[config.mk]
export PLATFORM = ihp-sg13g2
export DESIGN_NAME = knob_table_loader
export DESIGN_NICKNAME = d
export VERILOG_FILES = /design/src/rtl/knob_table_loader.sv
export SDC_FILE = /design/constraint.sdc
export NUM_CORES = 2
export LEC_CHECK = 0
export ABC_AREA = 1
export BUFFER_PORTS_ARGS = -buffer_cell sg13g2_buf_2
export CAP_MARGIN = 20
export CORE_MARGIN = 25
export CORE_UTILIZATION = 60
export CTS_CLUSTER_SIZE = 4
export DETAILED_ROUTE_END_ITERATION = 12
export GPL_TIMING_DRIVEN = 0
export PLACE_DENSITY = 0.8
export REMOVE_ABC_BUFFERS = 1
export SETUP_SLACK_MARGIN = 0.3
export SLEW_MARGIN = 20
export SYNTH_ARGS = -nofsm -noshare
export SYNTH_HDL_FRONTEND = slang
export SYNTH_SLANG_ARGS = --single-unit
export TNS_END_PERCENT = 30
[constraint.sdc]
create_clock -name clk -period 3.3 [get_ports clk]
set_input_delay 0.66 -clock clk [delete_from_list [all_inputs] [get_ports clk]]
set_output_delay 0.66 -clock clk [all_outputs]
set_load 0.03 [all_outputs]
[src/rtl/knob_table_loader.sv]
// knob_table_loader: shadow/active value table loaded by valid/ready beats, committed atomically on the last beat.
module knob_table_loader #(
  parameter int NUM_KNOBS = 16,
  parameter int IDX_W     = 8,
  parameter int VAL_W     = 64
) (
  input  logic             clk,
  input  logic             reset,
  input  logic             in_valid,
  output logic             in_ready,
  input  logic [IDX_W-1:0] in_idx,
  input  logic [VAL_W-1:0] in_value,
  input  logic             in_last,
  input  logic             abort,
  input  logic [IDX_W-1:0] rd_idx,
  output logic [VAL_W-1:0] rd_value,
  output logic             rd_exists,
  output logic             commit_pulse,
  output logic [IDX_W:0]   batch_count,
  output logic             err_range,
  output logic             err_dup
);
  localparam logic [1:0] S_IDLE   = 2'd0;
  localparam logic [1:0] S_LOAD   = 2'd1;
  localparam logic [1:0] S_COMMIT = 2'd2;
  logic [1:0]           state_q, state_d;
  logic [VAL_W-1:0]     active_q [NUM_KNOBS];
  logic [VAL_W-1:0]     active_d [NUM_KNOBS];
  logic [VAL_W-1:0]     shadow_q [NUM_KNOBS];
  logic [VAL_W-1:0]     shadow_d [NUM_KNOBS];
  logic [NUM_KNOBS-1:0] pending_q, pending_d, exists_q, exists_d;
  logic [IDX_W:0]       count_q, count_d;
  logic                 err_range_q, err_range_d;
  logic                 in_range;
  assign in_ready     = state_q != S_COMMIT;
  assign commit_pulse = state_q == S_COMMIT;
  assign batch_count  = count_q;
  assign err_range    = err_range_q;
  assign in_range     = {1'b0, in_idx} < (IDX_W+1)'(NUM_KNOBS);
  always_comb begin
    rd_value  = '0;
    rd_exists = 1'b0;
    for (int i = 0; i < NUM_KNOBS; i++)
      if (rd_idx == IDX_W'(i)) begin
        rd_value  = active_q[i];
        rd_exists = exists_q[i];
      end
  end
`ifdef KNOB_TABLE_LOADER_DUP_CHECK_EN
  logic err_dup_q, err_dup_d, dup;
  assign err_dup = err_dup_q;
`else
  assign err_dup = 1'b0;
`endif
  always_comb begin
    state_d     = state_q;
    active_d    = active_q;
    shadow_d    = shadow_q;
    pending_d   = pending_q;
    exists_d    = exists_q;
    count_d     = count_q;
    err_range_d = err_range_q;
`ifdef KNOB_TABLE_LOADER_DUP_CHECK_EN
    dup         = 1'b0;
`endif
    if (state_q == S_COMMIT) begin
      for (int i = 0; i < NUM_KNOBS; i++)
        if (pending_q[i]) active_d[i] = shadow_q[i];
      exists_d  = exists_q | pending_q;
      pending_d = '0;
      count_d   = '0;
      state_d   = S_IDLE;
    end else if (abort) begin
      pending_d = '0;
      count_d   = '0;
      state_d   = S_IDLE;
    end else if (in_valid) begin
      for (int i = 0; i < NUM_KNOBS; i++)
        if (in_idx == IDX_W'(i)) begin
          shadow_d[i]  = in_value;
          pending_d[i] = 1'b1;
`ifdef KNOB_TABLE_LOADER_DUP_CHECK_EN
          dup          = pending_q[i];
`endif
        end
      err_range_d = err_range_q | !in_range;
      count_d     = (in_range && count_q != '1) ? count_q + 1'b1 : count_q;
      state_d     = in_last ? S_COMMIT : S_LOAD;
    end
`ifdef KNOB_TABLE_LOADER_DUP_CHECK_EN
    err_dup_d = err_dup_q | dup;
`endif
  end
  always_ff @(posedge clk) begin
    if (reset) begin
      state_q     <= S_IDLE;
      active_q    <= '{default: '0};
      shadow_q    <= '{default: '0};
      pending_q   <= '0;
      exists_q    <= '0;
      count_q     <= '0;
      err_range_q <= 1'b0;
    end else begin
      state_q     <= state_d;
      active_q    <= active_d;
      shadow_q    <= shadow_d;
      pending_q   <= pending_d;
      exists_q    <= exists_d;
      count_q     <= count_d;
      err_range_q <= err_range_d;
    end
  end
`ifdef KNOB_TABLE_LOADER_DUP_CHECK_EN
  always_ff @(posedge clk) err_dup_q <= reset ? 1'b0 : err_dup_d;
`endif
endmodule

* Word level (Yosys, flattened, before mapping)
Cells that the tools add are included.
** Storage, ports and cells
- Flip-flop bits (word level) :: 2092
- Input port bits :: 85
- Output and inout port bits :: 78
** Cells by class
- Add/subtract/negate cells :: 1
- $lt $le $gt $ge :: 1
- Equal/unequal tests :: 33
- Muxes and demuxes :: 33
- Bitwise gates (word level) :: 4
- Reduce and logical (&&, ||, !) cells :: 55
** Operator list (number)
- 2-to-1 mux 64 bit :: 16
- equality test 8 x 4 -> 1 bit, second input constant :: 16
- AND reduction 2 bit :: 33
- equality test 8 x 3 -> 1 bit, second input constant :: 8
- AND reduction 4 bit :: 16
- equality test 8 x 2 -> 1 bit, second input constant :: 4
- equality test 8 x 1 -> 1 bit, second input constant :: 2
- logical NOT 8 bit :: 2
- 2-to-1 mux 1 bit :: 16
- OR 16 bit :: 1
- adder 9 x 1 -> 9 bit, second input constant :: 1
- != test 9 bit, second input constant :: 1
- less-than comparator 8 x 5 -> 1 bit, second input constant :: 1
- AND reduction 3 bit :: 1
- OR reduction 3 bit :: 1
- equality test 2 bit, second input constant :: 1
- 2-to-1 mux 2 bit :: 1
- != test 2 bit, second input constant :: 1
- NOT 1 bit :: 2
- logical AND 1 bit :: 1
- logical NOT 1 bit :: 1
- OR 1 bit :: 1

* Longest topological paths before layout
- Depth after elaboration :: 17
- Gate-level depth with buffers :: 14

* Worst setup path after synthesis
Ideal clock, no wire load.
- Path kind :: input to output
- Start :: input rd_idx[4]
- End :: output rd_value[44]
- Arrival time :: 1511 ps
- Required time :: 2640 ps
- Slack :: 1129 ps
- Stages :: 11
- Buffers on the path :: 3
- Cell sequence :: nor2_2 -> nand4_1 -> buf_2 -> nor2_1 -> buf_4 -> buf_8 -> nand2_1 -> and2_1 -> nand2_1 -> nor2_1 -> nand2_1
** Between the ends
- Word-level cells in the longest chain between the ends :: 17
- Elaborated cells between the ends (all ways) :: 32
** Ends and longest elaborated chain
- from (decl) :: line 15 : input logic [IDX_W-1:0] rd_idx,
- logical NOT 8 bit :: line 44 : if (rd_idx == IDX_W'(i)) begin
- 2-to-1 mux 64 bit (15 in series) :: line 44
- 2-to-1 mux 64 bit (*) :: line 44
- to (decl) :: line 16 : output logic [VAL_W-1:0] rd_value,
Mark *: on every way between the ends. The rest lies on a longest branch, timed or not.

* Final worst setup path
- Start :: register state_q[1]
- End :: register active_q[618] (netlist name)
** Between the ends
- Word-level cells in the longest chain between the ends :: 2
** Ends and longest elaborated chain
- from (decl) :: line 26 : logic [1:0] state_q, state_d;
- from (signal assigned) :: line 104 : state_q <= state_d;
- equality test 2 bit :: line 66 : if (state_q == S_COMMIT) begin
- AND reduction 2 bit (no line)
- to (signal assigned) :: line 105 : active_q <= active_d;
- to (decl) :: line 27 : logic [VAL_W-1:0] active_q [NUM_KNOBS];
Every way passes these cells.
A chain may end at the register's enable or synchronous reset.

==> flow_metrics.py <==
metrics = {
    "outcome": {
        "violations": "fanout limit",
        "status": "finished with violations",
    },
    "placement": {
        "pre_cts_slack_ns": -0.937,
        "gp_congestion": 0.471,
        "portBuffers": 161,
        "place_inst": 12700,
        "dp_hpwl_microns": 376000,
    },
    "route": {
        "wl_per_cell_microns": 44.2,
        "first_iter_violations": 12700,
        "route.antenna.remaining_nets": 0,
        "drc": 0,
        "first_pass_iters": 6,
        "drt-total-wl_microns": 597000,
        "vias_per_cell": 7.08,
        "vias": 95600,
    },
    "cells_and_area": {
        "nets": 13500,
        "drive_gt1_share_pct": 14.4,
        "fill_cells": 10200,
        "area_growth_pct": 26.3,
        "finalNonFillerCells": 13500,
    },
    "clocking": {
        "clk_pin_slew_worst_paths_ns": 0.02,
        "cts_max_path_buffers": 4,
        "htreeDepth": 7,
        "cts_tree": "done",
        "numCtsBuffers": 668,
        "root_buffer": "buf_16",
        "cts_num_sinks": 2092,
        "clk_latency_ns": 0.49,
        "hold_buffers": 0,
    },
    "logic_synthesis": {
        "synth-seq-cells": 2092,
        "netlist_top_cells_area": "dfrbpq_1 (57%), a21oi_1 (8.1%), o21ai_1 (7.8%), a21oi_2 (3.8%), nor2_1 (3.7%)",
        "synth_ff_type": "dfrbpq_1",
        "synthTopCellsByCount": "dfrbpq_1 (2092), a21oi_1 (1604), o21ai_1 (1539)",
        "synth_top_area_share_pct": 57.3,
        "ys_warn_count": 1,
        "yosysMostFrequentCell": "dfrbpq_1",
        "syn-instance-count": 10100,
        "yosysSeqAreaShare_pct": 57.3,
        "synthDistinctLibCells": 27,
        "avgSynthCellArea_sq_um": 17.8,
        "yosysTopAreaCell": "dfrbpq_1",
        "syn_area_sq_um": 179000,
    },
    "power_and_ir_drop": {
        "seqPwrFrac_pct": 42.9,
        "p_sw_share_pct": 16.2,
        "p_int_w": 0.0672,
        "p_switching_w": 0.0130,
        "irDropWorstVdd_mv": 11.4,
        "powerDensity_nw_per_um2": 355,
        "power.share.clock_pct": 55.7,
        "p_leak_nw": 6590,
        "pwr-share-comb_pct": 1.4,
    },
    "hold_path": {
        "hold_class": "reg2reg",
    },
    "worst_setup_path": {
        "worstPathArrival_ns": 3.56,
        "crit_fanout": 8,
        "end_kind": "flop",
        "worstPathRequired_ns": 3.64,
        "path_class": "reg2reg",
        "crit_path_start_kind": "flop",
    },
    "global_route": {
        "grt_start_max_net_pins": 17,
        "antenna_found_initial": 7,
        "grt_pass1_wl_microns": 810000,
        "top_usage_layer": "Metal2",
        "use_metal2_pct": 44.4,
        "gr-total-overflow": 0,
        "grt_pass1_vias": 88400,
        "grt.total_usage_pct": 20.6,
        "grt_util_metal4_pct": 7.90,
        "metal3_usage_pct": 30.8,
    },
    "timing": {
        "drv_slew": 0,
        "skew_ns": 0.0252,
        "hold_viol": 0,
        "tns_ns": 0,
        "final.setup.worst_slack_ns": 0.0863,
        "whs_ns": 0.282,
        "rsz0062_at_grt": "yes",
        "finalSetupViolCount": 0,
        "period_needed_ns": 3.21,
        "timing.slew.headroom_pct": 64.4,
        "fmax_mhz": 311,
        "period_share_pct": 97.4,
        "tightest_slew_ns": 0.892,
        "drv_fanout": 3,
    },
    "floorplanning": {
        "io_pins": 163,
        "fp.dieW_microns": 596,
        "die_y_microns": 596,
        "start_util_pct": 60.3,
        "design.die.area_sq_um": 355000,
        "fp-row-count": 144,
        "core_sq_um": 297000,
        "taps": 0,
    },
    "flow_run": {
        "drv_cap": 0,
    },
}
==> cell families after synthesis <==
| group | count (synthesis) | share of synthesized area (%) |
|---|---|---|
| buffers and inverters | 2065 | 11.9 |
| AOI/OAI and AO/OA | 4067 | 22.5 |
| DFF | 2092 | 57.3 |
| other | 2 | 0.00812 |
| and+or+nand+nor | 1839 | 8.32 |
==> sequential cells by signal, summed over array words and instances, names as in the netlist <==
| name | count |
|---|---|
| active_q | 1024 |
| batch_count | 9 |
| err_range | 1 |
| exists_q | 16 |
| pending_q | 16 |
| shadow_q | 1024 |
| state_q | 2 |
==> layout make-up <==
class                           count  area (sq um)  area share (%)
Antenna cell                       20           109          0.0482
Timing Repair Buffer             1502         12800            5.68
Sequential cell                  2092        102000            45.4
Multi-Input combinational cell   5906         55200            24.4
Inverter                         1149          6280            2.78
Tie cell                         2093         15200            6.73
Clock buffer                      745         33800            15.0
==> per-layer routing <==
metal | wire, microns | up-vias
Metal4 | 111000 | 1014
Metal5 | 14200 | -
Metal2 | 233000 | 44200
Metal3 | 240000 | 10300
Metal1 | - | 40000
==> worst paths after layout <==
path	from	to	slack (ns)	depth (start not counted)
worst max-delay path	state_q[1]$_SDFFE_PP0P_	active_q[618]$_SDFFE_PP0P_	0.09	11
worst min-delay path	shadow_q[196]$_SDFFE_PP0P_	active_q[196]$_SDFFE_PP0P_	0.28	2
worst max register to register	state_q[1]$_SDFFE_PP0P_	active_q[618]$_SDFFE_PP0P_	0.09	11
worst min register to register	shadow_q[196]$_SDFFE_PP0P_	active_q[196]$_SDFFE_PP0P_	0.28	2
==> placed cells by master, fill, tap and decap left out <==
master	synthesis	layout
a221oi_1	1	1
a22oi_1	455	455
buf_8	160	62
nor3_1	4	4
buf_1	137	1161
nand2_1	476	471
nand3_1	11	11
antennanp	0	20
nor2_2	361	364
nand4_1	5	5
inv_2	11	11
a21oi_2	468	468
nor2b_1	6	6
o21ai_1	1539	1539
tiehi	1	2092
inv_1	1137	1137
nor2b_2	1	1
dfrbpq_1	2092	2092
nand2_2	3	8
buf_4	220	77
tielo	1	1
nor3_2	3	3
nor2_1	905	902
a21oi_1	1604	1604
and2_1	64	64
inv_4	1	1
buf_2	306	202
buf_16	93	745
==> through the flow <==
stage | utilization [%] | instance area (sq um) | power (W)
after global routing | 76.1 | 226000 | 0.0809
after detailed placement | 64.1 | 190000 | 0.0356
final | 76.1 | 226000 | 0.0802
after global placement | 60.8 | 181000 | 0.0359
after floorplan | - | 179000 | 0.0353
after CTS | 75.8 | 225000 | 0.0793
==> what timing repair did <==
action	in CTS	in global routing
cloned	0	0
endpoints found under the setup margin	125	171
gates resized for setup	255	103
setup buffers	16	1
pin swaps	11	1
==> power groups by stage <==
stage | clock network [W] | logic (W) | registers (W)
5_1_grt | 0.0453 | 0.00121 | 0.0344
3_5_place_dp | 0 | 0.000947 | 0.0347
6_report | 0.0447 | 0.00115 | 0.0344
3_3_place_gp | 0 | 0.00120 | 0.0347
4_1_cts | 0.0439 | 0.000977 | 0.0344
2_1_floorplan | 0 | 0.000691 | 0.0347
==> worst max-delay path: stages, from the launching register on <==
cell      delay, ns
dfrbpq_1       0.18
nor2b_1        0.18
inv_2          0.05
buf_1          0.13
buf_1          0.20
nor2_1         0.59
buf_1          0.48
buf_1          0.33
buf_1          0.38
buf_1          0.32
o21ai_1        0.14
a21oi_1        0.10
Power figures use the tool's default switching activity.
